Note: the PDK is modified. The flow below ran on ASAP7 with modified .lib files, in which the cells' delays, pin capacitances and power were randomly rescaled. The results are therefore not those of the original ASAP7. The other PDK files (.lef, .gds, wire RC) are unchanged.

===== src/rtl/spi_msg_regfile.sv =====
// Byte-to-register message layer for an SPI slave: command decode, RW/RO register access, bursts, snapshots.
// Optional status byte after each command enabled by defining SPI_MSG_STATUS_EN.
module spi_msg_regfile #(
    parameter int               REG_W   = 32,
    parameter int               NR_RW   = 4,
    parameter int               NR_RO   = 12,
    parameter logic [REG_W-1:0] RW_INIT = '0
) (
    input  logic                   sysClk,
    input  logic                   usrReset_n,
    input  logic                   frameAct,
    input  logic                   rxValid,
    input  logic [7:0]             rx,
    output logic [7:0]             tx,
    input  logic [NR_RO*REG_W-1:0] roRegs1D,
    output logic [NR_RW*REG_W-1:0] rwRegs1D,
    output logic                   wrStrobe,
    output logic [6:0]             wrAddr,
    output logic                   errAddr
);

    localparam int         NB      = REG_W / 8;
    localparam logic [2:0] BC_LAST = 3'(NB - 1);
    localparam logic [7:0] RW_LIM  = 8'(NR_RW);
    localparam logic [7:0] TOT_LIM = 8'(NR_RW + NR_RO);

    typedef enum logic {
        ST_CMD,
        ST_DATA
    } state_t;

    state_t                   state_q, state_d;
    logic                     dir_wr_q, dir_wr_d;
    logic [6:0]               addr_q, addr_d;
    logic [2:0]               bc_q, bc_d;
    logic [REG_W-1:0]         acc_q, acc_d;
    logic [REG_W-1:0]         txs_q, txs_d;
    logic [NR_RW*REG_W-1:0]   rw_q, rw_d;
    logic                     wr_strobe_q, wr_strobe_d;
    logic [6:0]               wr_addr_q, wr_addr_d;
    logic                     err_q, err_d;
    logic                     in_status;

    logic [6:0]               snap_addr;
    logic [REG_W-1:0]         snap_data;
    logic                     snap_oob;
    logic [REG_W+7:0]         acc_cat;
    logic [REG_W+7:0]         txs_cat;
    logic [REG_W-1:0]         acc_next;
    logic [REG_W-1:0]         txs_next;
    logic                     addr_in_rw;
    logic                     addr_oob;

    // The register to snapshot is the new command address or the next one in the burst.
    assign snap_addr  = (state_q == ST_CMD) ? rx[6:0] : addr_q + 7'd1;
    assign acc_cat    = {acc_q, rx};
    assign acc_next   = acc_cat[REG_W-1:0];
    assign txs_cat    = {txs_q, 8'h00};
    assign txs_next   = txs_cat[REG_W-1:0];
    assign addr_in_rw = ({1'b0, addr_q} < RW_LIM);
    assign addr_oob   = ({1'b0, addr_q} >= TOT_LIM);

    always_comb begin
        snap_data = '0;
        for (int k = 0; k < NR_RW; k++) begin
            if (snap_addr == 7'(k)) snap_data = rw_q[REG_W*k +: REG_W];
        end
        for (int k = 0; k < NR_RO; k++) begin
            if (snap_addr == 7'(NR_RW + k)) snap_data = roRegs1D[REG_W*k +: REG_W];
        end
        snap_oob = ({1'b0, snap_addr} >= TOT_LIM);
    end

    always_comb begin
        // NOTE: every _d gets its hold value first so no path through this block can infer a latch.
        state_d     = state_q;
        dir_wr_d    = dir_wr_q;
        addr_d      = addr_q;
        bc_d        = bc_q;
        acc_d       = acc_q;
        txs_d       = txs_q;
        rw_d        = rw_q;
        wr_strobe_d = 1'b0;
        wr_addr_d   = wr_addr_q;
        err_d       = err_q;

        if (!frameAct) begin
            // Frame end wins over a coincident byte; partial registers are dropped here.
            state_d = ST_CMD;
            bc_d    = '0;
            acc_d   = '0;
            txs_d   = '0;
        end else if (rxValid) begin
            unique case (state_q)
                ST_CMD: begin
                    dir_wr_d = rx[7];
                    addr_d   = rx[6:0];
                    bc_d     = '0;
                    acc_d    = '0;
                    state_d  = ST_DATA;
                    if (!rx[7]) begin
                        txs_d = snap_data;
                        if (snap_oob) err_d = 1'b1;
                    end else begin
                        txs_d = '0;
                    end
                end
                ST_DATA: begin
                    if (!in_status) begin
                        if (dir_wr_q) begin
                            acc_d = acc_next;
                            if (bc_q == BC_LAST) begin
                                acc_d = '0;
                                if (addr_q == 7'h7F) begin
                                    err_d = 1'b0;
                                end else if (addr_in_rw) begin
                                    for (int k = 0; k < NR_RW; k++) begin
                                        if (addr_q == 7'(k)) rw_d[REG_W*k +: REG_W] = acc_next;
                                    end
                                    wr_strobe_d = 1'b1;
                                    wr_addr_d   = addr_q;
                                end else if (addr_oob) begin
                                    err_d = 1'b1;
                                end
                            end
                        end else begin
                            txs_d = txs_next;
                            if (bc_q == BC_LAST) begin
                                txs_d = snap_data;
                                if (snap_oob) err_d = 1'b1;
                            end
                        end
                        if (bc_q == BC_LAST) begin
                            bc_d   = '0;
                            addr_d = addr_q + 7'd1;
                        end else begin
                            bc_d = bc_q + 3'd1;
                        end
                    end
                end
                default: state_d = ST_CMD;
            endcase
        end
    end

    // NOTE: sequential state uses non-blocking assignments only; the register file is small and is reset like any other flop.
    always_ff @(posedge sysClk or negedge usrReset_n) begin
        if (!usrReset_n) begin
            state_q     <= ST_CMD;
            dir_wr_q    <= 1'b0;
            addr_q      <= '0;
            bc_q        <= '0;
            acc_q       <= '0;
            txs_q       <= '0;
            rw_q        <= {NR_RW{RW_INIT}};
            wr_strobe_q <= 1'b0;
            wr_addr_q   <= '0;
            err_q       <= 1'b0;
        end else begin
            state_q     <= state_d;
            dir_wr_q    <= dir_wr_d;
            addr_q      <= addr_d;
            bc_q        <= bc_d;
            acc_q       <= acc_d;
            txs_q       <= txs_d;
            rw_q        <= rw_d;
            wr_strobe_q <= wr_strobe_d;
            wr_addr_q   <= wr_addr_d;
            err_q       <= err_d;
        end
    end

`ifdef SPI_MSG_STATUS_EN
    logic       stat_pend_q, stat_pend_d;
    logic [7:0] stat_byte_q, stat_byte_d;
    logic [6:0] wr_cnt_q, wr_cnt_d;

    always_comb begin
        stat_pend_d = stat_pend_q;
        stat_byte_d = stat_byte_q;
        wr_cnt_d    = wr_cnt_q + {6'd0, wr_strobe_d};
        if (!frameAct) begin
            stat_pend_d = 1'b0;
        end else if (rxValid) begin
            if (state_q == ST_CMD) begin
                stat_pend_d = 1'b1;
                stat_byte_d = {err_d, wr_cnt_q};
            end else begin
                stat_pend_d = 1'b0;
            end
        end
    end

    always_ff @(posedge sysClk or negedge usrReset_n) begin
        if (!usrReset_n) begin
            stat_pend_q <= 1'b0;
            stat_byte_q <= '0;
            wr_cnt_q    <= '0;
        end else begin
            stat_pend_q <= stat_pend_d;
            stat_byte_q <= stat_byte_d;
            wr_cnt_q    <= wr_cnt_d;
        end
    end

    // The slot right after the command carries status; data follows one byte later.
    assign in_status = stat_pend_q;
    assign tx        = stat_pend_q ? stat_byte_q : txs_q[REG_W-1 -: 8];
`else
    assign in_status = 1'b0;
    assign tx        = txs_q[REG_W-1 -: 8];
`endif

    assign rwRegs1D = rw_q;
    assign wrStrobe = wr_strobe_q;
    assign wrAddr   = wr_addr_q;
    assign errAddr  = err_q;

endmodule

===== config.mk =====
export PLATFORM = asap7
export DESIGN_NAME = spi_msg_regfile
export DESIGN_NICKNAME = d
export VERILOG_FILES = /design/src/rtl/spi_msg_regfile.sv
export SDC_FILE = /design/constraint.sdc
export NUM_CORES = 1
export LEC_CHECK = 0
export BC_NLDM_LIB_FILES = /design/modified/asap7sc7p5t_AO_RVT_FF_nldm_211120.lib /design/modified/asap7sc7p5t_INVBUF_RVT_FF_nldm_220122.lib /design/modified/asap7sc7p5t_OA_RVT_FF_nldm_211120.lib /design/modified/asap7sc7p5t_SIMPLE_RVT_FF_nldm_211120.lib /design/modified/asap7sc7p5t_SEQ_RVT_FF_nldm_220123.lib
export CAP_MARGIN = 20
export CORE_ASPECT_RATIO = 2
export CORE_MARGIN = 1.2
export CORE_UTILIZATION = 25
export CORNER = BC
export DETAILED_ROUTE_END_ITERATION = 7
export DONT_BUFFER_PORTS = 1
export PLACE_DENSITY_LB_ADDON = 0.25
export REMOVE_ABC_BUFFERS = 1
export SLEW_MARGIN = 15
export SYNTH_ARGS = -nofsm -noshare
export SYNTH_HDL_FRONTEND = slang
export SYNTH_SLANG_ARGS = --single-unit

===== constraint.sdc =====
# times in ps, capacitances in fF
create_clock -name sysClk -period 567 [get_ports sysClk]
set_input_delay 56.7 -clock sysClk [delete_from_list [all_inputs] [get_ports sysClk]]
set_output_delay 56.7 -clock sysClk [all_outputs]
set_load 2 [all_outputs]

===== asap7_excerpts/config.mk =====
# Some lines of asap7/config.mk
# A value set with ?= is a default, which the design's own settings replace.
export DONT_USE_CELLS          = *x1p*_ASAP7* *xp*_ASAP7*
export DONT_USE_CELLS          += SDF* ICG*
export IO_PLACER_H             ?= M4
export IO_PLACER_V             ?= M5
export PLACE_DENSITY ?= 0.60
export MIN_ROUTING_LAYER       ?= M2
export MIN_CLK_ROUTING_LAYER   ?= M4
export MAX_ROUTING_LAYER       ?= M7

===== asap7_excerpts/tech.lef =====
# Some lines of asap7/lef/asap7_tech_1x_201209.lef
LAYER M2
  TYPE ROUTING ;
  DIRECTION HORIZONTAL ;
  WIDTH 0.018 ;
  PITCH 0.045 0.036 ;
END M2
LAYER M3
  TYPE ROUTING ;
  DIRECTION VERTICAL ;
  PITCH 0.036 ;
  WIDTH 0.018 ;
END M3
LAYER M4
  TYPE ROUTING ;
  DIRECTION HORIZONTAL ;
  PITCH 0.048 ;
  WIDTH 0.024 ;
END M4
LAYER M5
  TYPE ROUTING ;
  DIRECTION VERTICAL ;
  PITCH 0.048 ;
  WIDTH 0.024 ;
END M5
LAYER M6
  TYPE ROUTING ;
  DIRECTION HORIZONTAL ;
  PITCH 0.064 ;
  WIDTH 0.032 ;
END M6
LAYER M7
  TYPE ROUTING ;
  DIRECTION VERTICAL ;
  PITCH 0.064 ;
  WIDTH 0.032 ;
  TYPE ROUTING ;
  DIRECTION VERTICAL ;
END M7
# Some lines of asap7/lef/asap7sc7p5t_28_R_1x_220121a.lef
SITE asap7sc7p5t
  CLASS CORE ;
  SIZE 0.054 BY 0.270 ;
END asap7sc7p5t

===== asap7_excerpts/setRC.tcl =====
# Some lines of asap7/setRC.tcl
# kohm/um and fF/um, for estimates until the routed wires are extracted.
set_layer_rc -layer M2 -resistance 4.62311E-02 -capacitance 1.84542E-01
set_layer_rc -layer M3 -resistance 3.63251E-02 -capacitance 1.53955E-01
set_layer_rc -layer M4 -resistance 2.03083E-02 -capacitance 1.89434E-01
set_layer_rc -layer M5 -resistance 1.93005E-02 -capacitance 1.71593E-01
set_layer_rc -layer M6 -resistance 1.18619E-02 -capacitance 1.76146E-01
set_layer_rc -layer M7 -resistance 1.25311E-02 -capacitance 1.47030E-01
set_wire_rc -signal -resistance 3.23151E-02 -capacitance 1.73323E-01
set_wire_rc -clock -resistance 5.13971E-02 -capacitance 1.44549E-01

===== asap7_excerpts/modified/cells.lib =====
/* Modified .lib (not the original ASAP7 values) */
/* An excerpt, not the whole library; the values are the modified ones that the flow read. It holds,
   for a selection of cell families, the type with the most instances after synthesis of the first
   run. It also covers part of the worst setup path after synthesis of the first run. Some of that
   path's arcs have their delay table, with only the index points near the path's slews and loads.
   Of an arc's conditions, only those that set its delay on the path are kept. Further tables are
   examples, with their first few index points only. Units and nominal conditions, the same in each
   file, are given once. Other cells, attributes and tables are omitted. */
/* /design/modified/asap7sc7p5t_AO_RVT_FF_nldm_211120.lib (modified) */
library (asap7sc7p5t_AO_RVT_FF_nldm_211120) {
  delay_model : table_lookup;
  capacitive_load_unit (1,ff);
  leakage_power_unit : "1pW";
  time_unit : "1ps";
  voltage_unit : "1V";
  input_threshold_pct_fall : 50;
  input_threshold_pct_rise : 50;
  nom_voltage : 0.77;
  output_threshold_pct_fall : 50;
  output_threshold_pct_rise : 50;
  slew_lower_threshold_pct_fall : 10;
  slew_lower_threshold_pct_rise : 10;
  slew_upper_threshold_pct_fall : 90;
  slew_upper_threshold_pct_rise : 90;
  lu_table_template (delay_template_7x7_x1) {
    variable_1 : input_net_transition;
    variable_2 : total_output_net_capacitance;
  }
  cell (AO21x1_ASAP7_75t_R) {
    area : 0.08748;
    leakage_power () {
      value : 61.5113;
    }
    pin (Y) {
      direction : output;
      function : "(A1 * A2) + (B)";
    }
    pin (A1) {
      direction : input;
      capacitance : 0.892812;
      rise_capacitance : 0.892812;
      fall_capacitance : 0.8807;
    }
    pin (A2) {
      direction : input;
      capacitance : 0.913209;
      rise_capacitance : 0.913209;
      fall_capacitance : 0.912961;
    }
    pin (B) {
      direction : input;
      capacitance : 0.913627;
      rise_capacitance : 0.902618;
      fall_capacitance : 0.913627;
    }
  }
  cell (AO221x1_ASAP7_75t_R) {
    area : 0.1458;
    pin (Y) {
      direction : output;
      function : "(A1 * A2) + (B1 * B2) + (C)";
      timing () {
        related_pin : "A2";
        timing_sense : positive_unate;
        timing_type : combinational;
        when : "(A1 * !B1 * !B2 * !C)";
        cell_rise (delay_template_7x7_x1) {
          index_1 ("10, 20");
          index_2 ("0.72, 1.44");
          values ( \
            "24.6256, 27.6755", \
            "26.9328, 29.9725" \
          );
        }
      }
    }
    pin (A1) {
      direction : input;
      capacitance : 0.755133;
      rise_capacitance : 0.744307;
      fall_capacitance : 0.755133;
    }
    pin (A2) {
      direction : input;
      capacitance : 0.705905;
      rise_capacitance : 0.70181;
      fall_capacitance : 0.705905;
    }
    pin (B1) {
      direction : input;
      capacitance : 0.821426;
      rise_capacitance : 0.821406;
      fall_capacitance : 0.821426;
    }
    pin (B2) {
      direction : input;
      capacitance : 0.774124;
      rise_capacitance : 0.774124;
      fall_capacitance : 0.766816;
    }
    pin (C) {
      direction : input;
      capacitance : 0.769553;
      rise_capacitance : 0.758431;
      fall_capacitance : 0.769553;
    }
  }
  cell (AO32x1_ASAP7_75t_R) {
    area : 0.11664;
    pin (Y) {
      direction : output;
      function : "(A1 * A2 * A3) + (B1 * B2)";
      timing () {
        related_pin : "A2";
        timing_sense : positive_unate;
        timing_type : combinational;
        when : "(A1 * A3 * !B1 * !B2)";
        cell_rise (delay_template_7x7_x1) {
          index_1 ("20, 40");
          index_2 ("0.72, 1.44");
          values ( \
            "23.5835, 26.5948", \
            "27.0588, 30.1294" \
          );
        }
      }
    }
    pin (A1) {
      direction : input;
      capacitance : 0.800544;
      rise_capacitance : 0.793488;
      fall_capacitance : 0.800544;
    }
    pin (A2) {
      direction : input;
      capacitance : 0.676421;
      rise_capacitance : 0.676421;
      fall_capacitance : 0.671599;
    }
    pin (A3) {
      direction : input;
      capacitance : 0.745125;
      rise_capacitance : 0.745125;
      fall_capacitance : 0.739918;
    }
    pin (B1) {
      direction : input;
      capacitance : 0.699709;
      rise_capacitance : 0.698629;
      fall_capacitance : 0.699709;
    }
    pin (B2) {
      direction : input;
      capacitance : 0.638048;
      rise_capacitance : 0.638048;
      fall_capacitance : 0.630655;
    }
  }
}
/* /design/modified/asap7sc7p5t_INVBUF_RVT_FF_nldm_220122.lib (modified) */
library (asap7sc7p5t_INVBUF_RVT_FF_nldm_211120) {
  lu_table_template (delay_template_7x7_x1) {
    variable_1 : input_net_transition;
    variable_2 : total_output_net_capacitance;
  }
  cell (BUFx2_ASAP7_75t_R) {
    area : 0.0729;
    leakage_power () {
      value : 73.062;
    }
    pin (Y) {
      direction : output;
      function : "A";
    }
    pin (A) {
      direction : input;
      capacitance : 0.577042;
      rise_capacitance : 0.577042;
      fall_capacitance : 0.576706;
    }
  }
  cell (BUFx3_ASAP7_75t_R) {
    area : 0.08748;
    pin (Y) {
      direction : output;
      function : "A";
      timing () {
        related_pin : "A";
        timing_sense : positive_unate;
        timing_type : combinational;
        cell_rise (delay_template_7x7_x1) {
          index_1 ("10, 20, 40");
          index_2 ("5.76, 11.52");
          values ( \
            "23.1404, 30.0927", \
            "26.7167, 33.6126", \
            "31.5193, 38.5361" \
          );
        }
      }
    }
    pin (A) {
      direction : input;
      capacitance : 0.693513;
      rise_capacitance : 0.693366;
      fall_capacitance : 0.693513;
    }
  }
  cell (BUFx6f_ASAP7_75t_R) {
    area : 0.1458;
    pin (Y) {
      direction : output;
      function : "A";
      timing () {
        related_pin : "A";
        timing_sense : positive_unate;
        timing_type : combinational;
        cell_rise (delay_template_7x7_x1) {
          index_1 ("5, 10, 20, 40, 80");
          index_2 ("5.76, 11.52, 23.04");
          values ( \
            "16.8706, 20.7187, 27.7864", \
            "18.9233, 22.7381, 29.8029", \
            "22.2701, 26.1014, 33.209", \
            "26.8828, 30.81, 37.9152", \
            "32.92, 36.9784, 44.0947" \
          );
        }
      }
    }
    pin (A) {
      direction : input;
      capacitance : 1.33316;
      rise_capacitance : 1.33316;
      fall_capacitance : 1.32962;
    }
  }
  cell (INVx1_ASAP7_75t_R) {
    area : 0.04374;
    leakage_power () {
      value : 36.204;
    }
    pin (Y) {
      direction : output;
      function : "!A";
      timing () {
        related_pin : "A";
        timing_sense : negative_unate;
        timing_type : combinational;
        cell_rise (delay_template_7x7_x1) {
          index_1 ("20, 40");
          index_2 ("2.88, 5.76");
          values ( \
            "13.0202, 19.1791", \
            "17.367, 24.793" \
          );
        }
      }
    }
    pin (A) {
      direction : input;
      capacitance : 0.758925;
      rise_capacitance : 0.758883;
      fall_capacitance : 0.758925;
    }
  }
}
/* /design/modified/asap7sc7p5t_OA_RVT_FF_nldm_211120.lib (modified) */
library (asap7sc7p5t_OA_RVT_FF_nldm_211120) {
  lu_table_template (delay_template_7x7_x1) {
    variable_1 : input_net_transition;
    variable_2 : total_output_net_capacitance;
  }
  power_lut_template (power_template_7x7_x1) {
    variable_1 : input_transition_time;
    variable_2 : total_output_net_capacitance;
  }
  cell (OA21x2_ASAP7_75t_R) {
    area : 0.10206;
    leakage_power () {
      value : 98.2662;
    }
    pin (Y) {
      direction : output;
      function : "(A1 * B) + (A2 * B)";
      internal_power () {
        related_pin : "B";
        when : "(!A1 * A2)";
        rise_power (power_template_7x7_x1) {
          index_1 ("5, 10, 20");
          index_2 ("1.44, 2.88, 5.76");
          values ( \
            "0.232155, 0.242899, 0.254871", \
            "0.225847, 0.235877, 0.248486", \
            "0.220761, 0.227939, 0.232361" \
          );
        }
      }
    }
    pin (A1) {
      direction : input;
      capacitance : 0.840966;
      rise_capacitance : 0.829763;
      fall_capacitance : 0.840966;
    }
    pin (A2) {
      direction : input;
      capacitance : 0.881946;
      rise_capacitance : 0.881946;
      fall_capacitance : 0.881853;
    }
    pin (B) {
      direction : input;
      capacitance : 0.865397;
      rise_capacitance : 0.865397;
      fall_capacitance : 0.855783;
    }
  }
  cell (OA31x2_ASAP7_75t_R) {
    area : 0.2187;
    pin (Y) {
      direction : output;
      function : "(A1 * B1) + (A2 * B1) + (A3 * B1)";
      timing () {
        related_pin : "A2";
        timing_sense : positive_unate;
        timing_type : combinational;
        cell_rise (delay_template_7x7_x1) {
          index_1 ("10, 20");
          index_2 ("1.44, 2.88");
          values ( \
            "26.3616, 29.8451", \
            "30.1205, 33.5598" \
          );
        }
      }
    }
    pin (A1) {
      direction : input;
      capacitance : 1.32853;
      rise_capacitance : 1.30387;
      fall_capacitance : 1.32853;
    }
    pin (A2) {
      direction : input;
      capacitance : 1.33439;
      rise_capacitance : 1.31275;
      fall_capacitance : 1.33439;
    }
    pin (A3) {
      direction : input;
      capacitance : 1.57582;
      rise_capacitance : 1.57582;
      fall_capacitance : 1.57366;
    }
    pin (B1) {
      direction : input;
      capacitance : 0.756383;
      rise_capacitance : 0.756383;
      fall_capacitance : 0.74615;
    }
  }
}
/* /design/modified/asap7sc7p5t_SIMPLE_RVT_FF_nldm_211120.lib (modified) */
library (asap7sc7p5t_SIMPLE_RVT_FF_nldm_250407) {
  lu_table_template (delay_template_7x7) {
    variable_1 : input_net_transition;
    variable_2 : total_output_net_capacitance;
  }
  power_lut_template (power_template_7x7) {
    variable_1 : input_transition_time;
    variable_2 : total_output_net_capacitance;
  }
  cell (AND3x1_ASAP7_75t_R) {
    area : 0.08748;
    cell_leakage_power : 97.3683;
    leakage_power () {
      value : 97.3683;
    }
    pin (Y) {
      direction : output;
      function : "(A * B * C)";
    }
    pin (A) {
      direction : input;
      capacitance : 0.685988;
      rise_capacitance : 0.685043;
      fall_capacitance : 0.685988;
    }
    pin (B) {
      direction : input;
      capacitance : 0.643069;
      rise_capacitance : 0.643069;
      fall_capacitance : 0.63134;
    }
    pin (C) {
      direction : input;
      capacitance : 0.677688;
      rise_capacitance : 0.677688;
      fall_capacitance : 0.665152;
    }
  }
  cell (AND4x1_ASAP7_75t_R) {
    area : 0.10206;
    pin (Y) {
      direction : output;
      function : "(A * B * C * D)";
      timing () {
        related_pin : "D";
        timing_sense : positive_unate;
        timing_type : combinational;
        cell_rise (delay_template_7x7) {
          index_1 ("10, 20, 40");
          index_2 ("0.72, 1.44");
          values ( \
            "22.359, 25.2722", \
            "23.4095, 26.3223", \
            "24.8599, 27.8449" \
          );
        }
      }
    }
    pin (A) {
      direction : input;
      capacitance : 0.69047;
      rise_capacitance : 0.689207;
      fall_capacitance : 0.69047;
    }
    pin (B) {
      direction : input;
      capacitance : 0.644552;
      rise_capacitance : 0.644552;
      fall_capacitance : 0.633482;
    }
    pin (C) {
      direction : input;
      capacitance : 0.642717;
      rise_capacitance : 0.642717;
      fall_capacitance : 0.630664;
    }
    pin (D) {
      direction : input;
      capacitance : 0.661559;
      rise_capacitance : 0.661559;
      fall_capacitance : 0.64874;
    }
  }
  cell (NAND2x1_ASAP7_75t_R) {
    area : 0.08748;
    cell_leakage_power : 70.8321;
    leakage_power () {
      value : 70.8321;
    }
    pin (Y) {
      direction : output;
      function : "(!A) + (!B)";
      timing () {
        related_pin : "A";
        timing_sense : negative_unate;
        timing_type : combinational;
        cell_rise (delay_template_7x7) {
          index_1 ("5, 10");
          index_2 ("0.72, 1.44");
          values ( \
            "9.30593, 11.7086", \
            "11.2728, 13.6898" \
          );
        }
      }
      internal_power () {
        related_pin : "B";
        rise_power (power_template_7x7) {
          index_1 ("5, 10");
          index_2 ("0.72, 1.44, 2.88");
          values ( \
            "0.225323, 0.246351, 0.265591", \
            "0.205508, 0.223752, 0.244972" \
          );
        }
      }
    }
    pin (A) {
      direction : input;
      capacitance : 1.30557;
      rise_capacitance : 1.30557;
      fall_capacitance : 1.26483;
    }
    pin (B) {
      direction : input;
      capacitance : 1.30747;
      rise_capacitance : 1.30552;
      fall_capacitance : 1.30747;
    }
  }
  cell (NOR2x1_ASAP7_75t_R) {
    area : 0.08748;
    cell_leakage_power : 37.157;
    leakage_power () {
      value : 37.157;
    }
    pin (Y) {
      direction : output;
      function : "(!A * !B)";
      timing () {
        related_pin : "A";
        timing_sense : negative_unate;
        timing_type : combinational;
        cell_rise (delay_template_7x7) {
          index_1 ("5, 10");
          index_2 ("0.72, 1.44, 2.88");
          values ( \
            "6.6585, 8.51233, 12.1382", \
            "7.85451, 9.76751, 13.4115" \
          );
        }
      }
    }
    pin (A) {
      direction : input;
      capacitance : 1.5579;
      rise_capacitance : 1.50543;
      fall_capacitance : 1.5579;
    }
    pin (B) {
      direction : input;
      capacitance : 1.57899;
      rise_capacitance : 1.57899;
      fall_capacitance : 1.57619;
    }
  }
  cell (OR2x2_ASAP7_75t_R) {
    area : 0.08748;
    cell_leakage_power : 150.587;
    leakage_power () {
      value : 150.587;
    }
    pin (Y) {
      direction : output;
      function : "(A) + (B)";
      timing () {
        related_pin : "A";
        timing_sense : positive_unate;
        timing_type : combinational;
        cell_rise (delay_template_7x7) {
          index_1 ("5, 10");
          index_2 ("1.44, 2.88");
          values ( \
            "13.5695, 15.807", \
            "15.0522, 17.2839" \
          );
        }
      }
    }
    pin (A) {
      direction : input;
      capacitance : 0.591343;
      rise_capacitance : 0.578356;
      fall_capacitance : 0.591343;
    }
    pin (B) {
      direction : input;
      capacitance : 0.589203;
      rise_capacitance : 0.589203;
      fall_capacitance : 0.588615;
    }
  }
  cell (TIEHIx1_ASAP7_75t_R) {
    area : 0.04374;
    cell_leakage_power : 0.882143;
    leakage_power () {
      value : 0.882143;
    }
    pin (H) {
      direction : output;
      function : "1";
    }
  }
  cell (XNOR2x2_ASAP7_75t_R) {
    area : 0.16038;
    cell_leakage_power : 126.579;
    leakage_power () {
      value : 126.579;
    }
    pin (Y) {
      direction : output;
      function : "(A * B) + (!A * !B)";
      timing () {
        related_pin : "A";
        timing_sense : non_unate;
        timing_type : combinational;
        cell_rise (delay_template_7x7) {
          index_1 ("5, 10");
          index_2 ("1.44, 2.88, 5.76");
          values ( \
            "25.7118, 28.5233, 33.5711", \
            "27.1445, 29.9627, 35.0054" \
          );
        }
      }
    }
    pin (A) {
      direction : input;
      capacitance : 1.59089;
      rise_capacitance : 1.58147;
      fall_capacitance : 1.59089;
    }
    pin (B) {
      direction : input;
      capacitance : 1.49108;
      rise_capacitance : 1.49108;
      fall_capacitance : 1.34978;
    }
  }
}
/* /design/modified/asap7sc7p5t_SEQ_RVT_FF_nldm_220123.lib (modified) */
library (asap7sc7p5t_SEQ_RVT_FF_nldm_220123) {
  lu_table_template (delay_template_7x7) {
    variable_1 : input_net_transition;
    variable_2 : total_output_net_capacitance;
  }
  power_lut_template (passive_power_template_7x1) {
    variable_1 : input_transition_time;
  }
  cell (DFFASRHQNx1_ASAP7_75t_R) {
    area : 0.37908;
    leakage_power () {
      value : 245.966;
    }
    pin (QN) {
      direction : output;
      function : "IQN";
      timing () {
        related_pin : "CLK";
        timing_sense : non_unate;
        timing_type : rising_edge;
        cell_rise (delay_template_7x7) {
          index_1 ("5, 10");
          index_2 ("0.72, 1.44, 2.88");
          values ( \
            "29.1857, 31.9759, 36.5813", \
            "30.3826, 33.1808, 37.7884" \
          );
        }
      }
    }
    pin (CLK) {
      direction : input;
      capacitance : 0.513215;
      rise_capacitance : 0.513215;
      fall_capacitance : 0.513017;
      internal_power () {
        when : "(!D * !RESETN * !SETN * !QN)";
        rise_power (passive_power_template_7x1) {
          index_1 ("5, 10");
          values ( \
            "0.377985, 0.372516" \
          );
        }
      }
    }
    pin (D) {
      direction : input;
      capacitance : 0.635898;
      rise_capacitance : 0.635898;
      fall_capacitance : 0.632921;
    }
    pin (RESETN) {
      direction : input;
      capacitance : 0.818967;
      rise_capacitance : 0.818967;
      fall_capacitance : 0.816309;
    }
    pin (SETN) {
      direction : input;
      capacitance : 1.18775;
      rise_capacitance : 1.18535;
      fall_capacitance : 1.18775;
    }
    ff (IQN,IQNN) {
      clear : "!SETN";
      clocked_on : "CLK";
      next_state : "!D";
      preset : "!RESETN";
    }
  }
}

# results with the modified .lib
# The excerpt's cells in the synthesized netlist of the first run
# synth_cell_usage
lib_cell,count,total_area_um2
INVx1,211,9.229
DFFASRHQNx1,205,77.711
OA21x2,126,12.860
NAND2x1,116,10.148
AO21x1,104,9.098
BUFx2,102,7.436
AND3x1,61,5.336
AO221x1,58,8.456
BUFx3,47,4.112
AND4x1,36,3.674
OR2x2,34,2.974
NOR2x1,31,2.712
AO32x1,22,2.566
OA31x2,16,3.499
BUFx6f,16,2.333
XNOR2x2,1,0.160
TIEHIx1,1,0.044
types not in the excerpt (30),406,53.304
all cells,1593,215.653

# Cell delays on the worst setup path before layout of the first run
# OpenSTA, ideal clock, no wires.
# synth_path_start
path_kind,in2reg
input_arrival_ps,56.7
# synth_path_arcs
lib_cell,arc,edges,in_slew_ps,fanout,load_cap_fF,arc_delay_ps
BUFx3,A -> Y,fall -> fall,0.0,7,7.46,21.4
INVx1,A -> Y,fall -> rise,20.2,4,4.36,16.2
AO32x1,A2 -> Y,rise -> rise,23.8,1,0.69,24.1
BUFx3,A -> Y,rise -> rise,12.0,8,6.09,24.3
AND4x1,D -> Y,rise -> rise,20.1,1,0.69,23.3
BUFx3,A -> Y,rise -> rise,10.7,5,5.96,23.6
AND2x2,B -> Y,rise -> rise,19.7,1,1.33,18.6
BUFx6f,A -> Y,rise -> rise,8.5,9,12.45,22.7
BUFx6f,A -> Y,rise -> rise,20.8,10,10.44,25.6
AO221x1,A2 -> Y,rise -> rise,18.5,1,1.31,29.1
OA31x2,A2 -> Y,rise -> rise,15.7,1,1.69,29.1
OAI21x1,A1 -> Y,rise -> fall,13.3,1,0.67,8.5
AND3x1,C -> Y,fall -> fall,12.0,1,1.50,15.9
OAI22x1,B1 -> Y,fall -> rise,10.3,1,0.64,12.8
# synth_path_end
arrival_ps,352.0
t_required_ps,553.4
slack_ps,201.5

# results with the modified .lib
==> run_results.csv, run 1 <==
group,metric,value,unit
setup_path,r2r-end,"rwRegs1D[56]",
setup_path,cp_data_required_time,643,ps
setup_path,critical_path_buf_inv_count,3,
pwr,ir_drop,2.401,mV
run,drv_cap,0,
placed_design,gp_congestion,0.5812,
drt,drt_wl_total,9264,um
drt,drt-m2-wl,3095,um
sta,skew,8.391,ps
drt,dr.first_iter.drc_count,472,
clock_tree,root_buffer,"BUFx8",
synthesis,synthCells,1593,
sta,finalCritPeriodShare,91.90,%
synthesis,synthArstFlopShare,100.0,%
setup_path,start_kind,"flip-flop",
setup_path,r2r_start,"state_q",
sta,drv_slew,0,
synthesis,synth_top_area_share,36.04,%
clock_tree,htreeDepth,1,
setup_path,slowest_stage,"NAND2x2",
setup_path,crit_arrival,597,ps
layout,drive_gt1_share,24.53,%
pwr,finalPower,1109,uW
sta,rsz0062_at_grt,"false",
drt,vias,17911,
sta,worst_pin_slew,233.6,ps
synthesis,ys_top_cells_by_area,"DFFASRHQNx1, OA21x2, NAND2x1",
setup_path,critPathMostFrequentCell,"BUFx3",
synthesis,synth_warnings,1,
synthesis,avgSynthCellArea,0.1354,um^2
setup_path,critPathMaxStageDelay,133,ps
layout,antenna_cells,0,
floorplan,die_x,23.17,um
drt,routedWlPerCell,4.526,um
synthesis,synthMostInstantiatedCell,"INVx1",
clock_tree,cts_buffer_depth,3,
synthesis,ys_top_cells_by_count,"INVx1, DFFASRHQNx1, OA21x2",
sta,whs,7.090,ps
synthesis,synth_area_leader_cell,"DFFASRHQNx1",
min_path,min-delay-start,"rx[5]",
placed_design,io_buffer_count,0,
setup_path,rrSetupSlack,46,ps
placed_design,pre_cts_ws,92.68,ps
drt,dr_wl_m3,4269,um
layout,areaGrowthSynthToFinish,7.477,%
drt,ant_nets,0,
min_path,hold_path_end,"addr_q[5]",
clock_tree,clkLatencyLatePin,87,ps
sta,period_minus_slack,521.1,ps
clock_tree,clkTransAtPathRegs,22,ps
floorplan,ios,541,
drt,drc,0,
global_routing,grt_pass1_wl,12270,um
placed_design,place.detailed.hpwl,7097,um
floorplan,start_util,25.24,%
clock_tree,cts_tree,"done",
setup_path,path_cells,"BUFx3, NOR2x1, AND4x1, AND5x2, BUFx6f, NAND2x2, BUFx3, AOI21x1",
clock_tree,cts.sinks,205,
sta,max_slew_margin,26.99,%
synthesis,synth_ff_type,"DFFASRHQNx1",
min_path,hold_depth,2,
floorplan,fp.dieH,43.93,um
synthesis,synthDistinctLibCells,47,
global_routing,grt_max_degree,93,
drt,dr_wl_m4,1439,um
sta,finalSetupViolations,0,
setup_path,cp_top_family,"simple AND/OR/NAND/NOR gates",
setup_path,crit_path_end_kind,"flip-flop",
clock_tree,post_cts_resize_count,0,
outcome,outcome,"complete, no violations",
sta,hold_violations,0,
pwr,p_leak,0.1330,uW
floorplan,coreArea,854.4,um^2
layout,instances_no_fill,2047,
synthesis,seq_area_frac_synth,36.04,%
drt,firstDrtPassIters,4,
setup_path,reg2reg_depth,8,
layout,num-nets-final,2131,
setup_path,path_class,"reg -> reg",
layout,final_util,27.13,%
synthesis,ys_seq_elements,205,
pwr,power.density,4786,nW/um^2
sta,fin_ws,45.90,ps
min_path,holdCritPathClass,"in -> reg",
placed_design,dpl.cell_count,1968,
global_routing,track_usage,10.38,%
sta,fmax,1919,MHz
synthesis,syn_area,215.7,um^2
floorplan,rows,153,
setup_path,cp_max_fo,56,
floorplan,die_area,1018,um^2
global_routing,first_global_vias,15402,
global_routing,grt_overflow,0,
drt,viasPerCell,8.750,
clock_tree,cts_made_buffers,13,
## power by group
part	internal [uW]	switching [uW]
clock	167	229
combinational	89.8	199
sequential	387	38.1
## worst max-delay path by stage
stage / start / endpoint / cells past startpoint
CTS: addr_q[0] / txs_q[28] / 11
detailed placement: addr_q[0] / txs_q[28] / 10
floorplan: state_q / rwRegs1D[2] / 6
global placement: addr_q[0] / txs_q[28] / 10
finish: state_q / rwRegs1D[56] / 8
global route: addr_q[0] / txs_q[28] / 11
## logic make-up (layout without fill, tap and decap cells)
kind of cell / count (synthesis) / count (layout) / synth area share, %
compound gates: 627 / 627 / 36.22
other cells: 1 / 205 / 0.02028
buf+inv: 382 / 326 / 11.18
flops: 205 / 205 / 36.04
simple gates: 377 / 377 / 16.48
xor+xnor: 1 / 1 / 0.07437
## through the flow
stage | setup TNS [ps] | cell area (um^2)
global placement | 0 | 223.1
floorplan | -955.3 | 209.7
finish | 0 | 231.8
global route | 0 | 231.8
CTS | 0 | 231.8
detailed placement | 0 | 223.1
## cells in the final DEF (no fill, tap or decap), types with 31 or more instances in the layout
cell and instances:
INVx1 211, DFFASRHQNx1 205, TIEHIx1 205, OA21x2 126
NAND2x1 113, AO21x1 103, AND3x1 59, AO221x1 58
BUFx2 58, OAI22x1 49, AOI21x1 43, OA211x2 43
AO22x1 41, OAI21x1 38, AND4x1 36, OR2x2 34
OR3x1 33, NOR2x1 31
## layer usage
layer / part of all wire, % / track usage [%] / vias up
M1: - / - / 5812
M2: 33 / 21.64 / 10118
M3: 46 / 20.45 / 1719
M4: 16 / 5.509 / 260
M5: 4.9 / 3.327 / 2
M6: 0.043 / 0 / 0
M7: 0 / 0 / -
## sequential cells by signal, summed over array words and instances, names as in the netlist
signal / cells
dir_wr_q: 1
txs_q: 32
acc_q: 24
state_q: 1
addr_q: 7
errAddr: 1
wrAddr: 7
rwRegs1D: 128
bc_q: 3
wrStrobe: 1
## what timing repair did
item	4_1_cts	5_1_grt
endpoints found under the hold margin	169	0
hold buffers	58	0
setup buffers	0	0
setup endpoints to repair	0	0
## layout make-up
| cell class | instances | area (um^2) |
|---|---|---|
| clock buffers | 13 | 3.732 |
| well taps | 306 | 8.923 |
| flip-flops and latches | 205 | 77.71 |
| multi-input cells | 1005 | 114.2 |
| repair buffers | 94 | 8.252 |
| inverters | 211 | 9.229 |
| clock inverters | 8 | 0.7582 |
| fillers | 3865 | 622.6 |
| tie cells | 205 | 8.967 |
No activity file was read; power rests on OpenSTA's default activity.
==> inputs of run 2 (changes only) <==
PLACE_DENSITY_LB_ADDON = not set   (was 0.25)
# results with the modified .lib
==> run 2 against run 1 <==
  * Clock skew rose by 1.4 ps
  * Via count increased by 1.0%
  * Clock power is 19% higher
  * Power grew 7.0%
  * Critical path type unchanged
  * Non-clock buffer count shrank 2
  * Routed wire length is 4.2% lower
  * Cell count hardly changed
  * Global-route usage fell by 0.53 points
==> run_results.csv, run 2 (synthesis results as in run 1) <==
group,metric,value,unit
run,drv_cap,0,
sta,worst_pin_slew,235.1,ps
setup_path,path_class,"reg -> reg",
sta,finalSetupViolations,0,
drt,dr_wl_m4,1517,um
drt,viasPerCell,8.836,
setup_path,crit_arrival,618,ps
layout,multi_input_area,114.2,um^2
floorplan,start_util,25.24,%
pwr,comb_power_share,24.6,%
drt,firstDrtPassIters,4,
clock_tree,cts_setup_buffers,0,
sta,fmax,1841,MHz
placed_design,gp_congestion,0.5732,
drt,dr_wl_m3,4107,um
setup_path,r2r_start,"addr_q[1]",
layout,num-fill-cells,3642,
clock_tree,clkLatencyLatePin,89,ps
global_routing,grt_max_degree,162,
layout,drive_gt1_share,24.51,%
pwr,seq_power_share,35.8,%
drt,drt_wl_total,8873,um
clock_tree,cts_buffer_depth,3,
sta,max_slew_margin,26.52,%
pwr,power.density,5069,nW/um^2
layout,areaGrowthSynthToFinish,8.586,%
layout,final_cell_mix,"INVx1, DFFASRHQNx1, TIEHIx1",
pwr,p_leak,0.1349,uW
floorplan,ios,541,
setup_path,cp_max_fo,32,
floorplan,die_area,1018,um^2
global_routing,first_global_vias,15467,
sta,drv_slew,0,
drt,drc,0,
sta,finalCritPeriodShare,95.81,%
pwr,p_int,708.9,uW
drt,vias,18096,
placed_design,io_buffer_count,0,
pwr,p_sw,478.1,uW
pwr,swShare,40.27,%
layout,final_common_cell,"INVx1",
sta,skew,9.761,ps
global_routing,track_usage,9.852,%
clock_tree,cts_made_buffers,14,
setup_path,crit_path_end_kind,"flip-flop",
drt,drt-m2-wl,2739,um
floorplan,fp.dieH,43.93,um
sta,period_minus_slack,543.2,ps
clock_tree,cts_tree,"done",
layout,largest_register_ffs,128,
setup_path,critPathLaunch,"addr_q[1]",
pwr,ir_drop,2.978,mV
global_routing,grt_pass1_wl,11800,um
outcome,outcome,"complete, no violations",
placed_design,placed_cell_area,222.1,um^2
floorplan,rows,153,
sta,rsz0062_at_grt,"false",
layout,final_util,27.41,%
layout,num-nets-final,2130,
clock_tree,htreeDepth,1,
layout,antenna_cells,0,
clock_tree,clkTransAtPathRegs,20,ps
floorplan,die_x,23.17,um
setup_path,start_kind,"flip-flop",
sta,hold_violations,0,
clock_tree,cts.sinks,205,
pwr,pwr-share-clk,39.6,%
drt,ant_nets,0,
setup_path,cp_data_required_time,642,ps
placed_design,place.detailed.hpwl,6744,um
min_path,holdCritPathClass,"in -> reg",
layout,post-route-cell-area,234.2,um^2
drt,dr.first_iter.drc_count,663,
global_routing,grt_overflow,0,
floorplan,coreArea,854.4,um^2
layout,regArea,77.71,um^2
min_path,min-delay-start,"rx[1]",
drt,routedWlPerCell,4.333,um
clock_tree,root_buffer,"BUFx8",
[run 2: cell types whose count changed in the layout (fill, tap and decap cells not counted), moves of 2 or more]
| cell | before | now |
|---|---|---|
| BUFx3 | 24 | 20 |
| BUFx16f | 11 | 19 |
| INVx3 | 2 | 0 |
| BUFx2 | 58 | 60 |
| BUFx6f | 11 | 6 |
[run 2: power by group through the flow]
stage / Sequential, uW / Clock [uW] / Combinational (uW)
after global placement: 436 / 0 / 260
after CTS: 425 / 476 / 286
after global routing: 425 / 491 / 300
after floorplan: 431 / 0 / 212
after detailed placement: 437 / 0 / 271
final: 425 / 470 / 292
[run 2: critical path, cell delays in order, from the launching register on]
cell	delay [ps]
DFFASRHQNx1	74
NOR2x2	48
AND5x2	42
OR3x2	55
AND4x1	107
AO222x2	49
INVx1	6
OA211x2	36
OA211x2	39
OAI22x1	15
BUFx2	27
[run 2: what timing repair did]
action                                  4_1_cts  5_1_grt
resized for setup                             0        0
endpoints found under the setup margin        0        0
hold endpoints to repair                    145        9
hold buffers                                 58        2
[run 2: final timing paths]
check / endpoint / slack, ps / depth (start not counted)
max: txs_q[28] / 24 / 10
min: rwRegs1D[65] / 3 / 2
max reg2reg: txs_q[28] / 24 / 10
min reg2reg: wrAddr[4] / 35 / 1
max in group asynchronous: rwRegs1D[70] / 341 / 5
min in group asynchronous: rwRegs1D[31] / 7 / 3
[run 2: area by class of cell]
cell class / count / share of cell area (%)
Sequential cell: 205 / 33.19
Tie cell: 205 / 3.829
Multi-Input combinational cell: 1005 / 48.76
Inverter: 211 / 3.941
Clock inverter: 5 / 0.3051
Tap cell: 306 / 3.810
Clock buffer: 19 / 2.329
Timing Repair Buffer: 92 / 3.835
[run 2: metal layers]
metal  up-vias  part of all wire, %  track usage, %
M5           4                  5.5           3.522
M2       10037                   31           19.70
M6           4                    0               0
M3        1908                   46           19.56
M1        5812                    -               -
M4         331                   17           5.445
M7           -                 0.19          0.1672
[run 2: stage by stage]
stage / setup TNS, ps / std cells / hold WS (ps) / setup slack [ps] / power [uW]
after detailed placement: 0 / 1959 / 34.95 / 66.10 / 708.0
after global routing: 0 / 2048 / 0.5242 / 23.06 / 1216
final: 0 / 2048 / 2.984 / 23.77 / 1187
after global placement: 0 / 1958 / 34.72 / 70.92 / 695.8
after floorplan: -955.3 / 1626 / 33.62 / -30.89 / 643.0
after CTS: 0 / 2041 / 0.08091 / 42.94 / 1187
==> inputs of run 3 (changes only) <==
RECOVER_POWER = 25   (was not set)
# results with the modified .lib
==> run 3 against run 2 <==
  * The run now ends with slew limit unresolved
  * Sequential cell count did not move
  * Via count rose by 0.24%
  * Clock power barely moved
  * Die area did not move
  * Clock skew fell by 0.56 ps
  * Cell count did not move
  * Critical path depth did not move
  * First-iteration DRC count fell by 8.6%
  * Critical path type unchanged
  * Largest power group unchanged
==> run_results.csv, run 3 (synthesis results as in run 1) <==
group,metric,value,unit
outcome,outcome,"finished, violations left",
outcome,violations,"slew limit",
clock_tree,cts_made_buffers,14,
floorplan,ios,541,
drt,ant_nets,0,
sta,finalCritPeriodShare,95.21,%
floorplan,die_x,23.17,um
clock_tree,cts_setup_buffers,0,
pwr,p_leak,0.1339,uW
sta,skew,9.205,ps
placed_design,gp_congestion,0.5732,
setup_path,crit_arrival,615,ps
layout,drive_gt1_share,24.51,%
min_path,holdCritPathClass,"in -> reg",
global_routing,grt_overflow,0,
clock_tree,root_buffer,"BUFx8",
pwr,ir_drop,2.943,mV
pwr,finalPower,1183,uW
floorplan,fp.dieH,43.93,um
drt,viasPerCell,8.857,
global_routing,track_usage,9.852,%
sta,worst_pin_slew,399.5,ps
sta,finalSetupViolations,0,
setup_path,crit_path_end_kind,"flip-flop",
drt,vias,18140,
clock_tree,ctsHoldBuffers,58,
layout,antenna_cells,0,
clock_tree,cts_buffer_depth,3,
clock_tree,cts_tree,"done",
sta,period_minus_slack,539.8,ps
setup_path,r2r_start,"addr_q[1]",
drt,dr.first_iter.drc_count,606,
setup_path,reg2reg_depth,10,
setup_path,cp_max_fo,32,
floorplan,coreArea,854.4,um^2
setup_path,critPathLaunch,"addr_q[1]",
global_routing,first_global_vias,15467,
setup_path,start_kind,"flip-flop",
setup_path,r2r-end,"txs_q[28]",
drt,firstDrtPassIters,4,
placed_design,place.detailed.hpwl,6744,um
drt,drt_wl_total,8871,um
drt,drc,0,
run,drv_cap,0,
layout,final_common_cell,"INVx1",
floorplan,rows,153,
clock_tree,clkLatencyLatePin,88,ps
sta,max_slew_margin,-24.83,%
drt,routedWlPerCell,4.332,um
clock_tree,htreeDepth,1,
placed_design,io_buffer_count,0,
setup_path,rrSetupSlack,27,ps
placed_design,placed_cell_area,222.1,um^2
layout,largest_register_ffs,128,
layout,num-nets-final,2130,
layout,final_cell_mix,"INVx1, DFFASRHQNx1, TIEHIx1",
sta,fmax,1852,MHz
layout,areaGrowthSynthToFinish,8.100,%
floorplan,die_area,1018,um^2
setup_path,endpoint,"txs_q[28]",
pwr,power.density,5073,nW/um^2
setup_path,cp_data_required_time,642,ps
sta,hold_violations,0,
global_routing,grt_pass1_wl,11800,um
layout,post-route-cell-area,233.1,um^2
global_routing,grt_max_degree,162,
clock_tree,cts.sinks,205,
sta,drv_slew,164,
sta,rsz0062_at_grt,"false",
clock_tree,clkTransAtPathRegs,20,ps
floorplan,start_util,25.24,%
setup_path,path_class,"reg -> reg",
clock_tree,post_cts_resize_count,0,
[run 3: area by class of cell]
| class | instances | area [um^2] |
|---|---|---|
| Fill cell | 3651 | 621.3 |
| Multi-Input combinational cell | 1005 | 114.2 |
| Sequential cell | 205 | 77.71 |
| Inverter | 211 | 9.229 |
| Tie cell | 205 | 8.967 |
| Tap cell | 306 | 8.923 |
| Timing Repair Buffer | 92 | 7.932 |
| Clock buffer | 19 | 5.453 |
| Clock inverter | 5 | 0.7144 |
[run 3: metal layers]
metal  routed length (um)  GRT usage (%)  vias to the layer above
M1                      -              -                     5812
M2                   2728          19.70                    10068
M3                   4126          19.56                     1939
M4                   1507          5.445                      313
M5                    490          3.522                        4
M6                      0              0                        4
M7                     17         0.1672                        -
[run 3: how the worst min path moves through the flow]
stage	startpoint	endpoint	depth (start not counted)	slack (ps)
after floorplan	wrAddr[2]	wrAddr[2]	1	34
after global placement	wrAddr[6]	wrAddr[6]	1	35
after detailed placement	wrAddr[5]	wrAddr[5]	1	35
after CTS	rx[1]	rwRegs1D[65]	2	0.08
after global routing	rx[3]	rwRegs1D[67]	2	0.5
final	rx[1]	rwRegs1D[65]	2	5
[run 3: power by group]
| group | internal, uW | switching (uW) |
|---|---|---|
| clock network | 232 | 236 |
| logic | 87.3 | 202 |
| registers | 388 | 37.8 |
[run 3: per-stage QoR]
stage          TNS [ps]  setup slack (ps)  std cells  utilization, %  hold slack [ps]
2_1_floorplan    -955.3            -30.89       1626               -            33.62
3_3_place_gp          0             70.92       1958           25.94            34.72
3_5_place_dp          0             66.10       1959           25.99            34.95
4_1_cts               0             42.94       2041           27.21          0.08091
5_1_grt               0             23.06       2048           27.29           0.5242
6_report              0             27.17       2048           27.29            4.592
[run 3: critical path, cell delays in order (launching register included)]
cell	delay (ps)
DFFASRHQNx1	75
NOR2x2	48
AND5x2	42
OR3x2	56
AND4x1	106
AO222x2	49
INVx1	6
OA211x2	36
OA211x2	39
OAI22x1	14
BUFx2	27
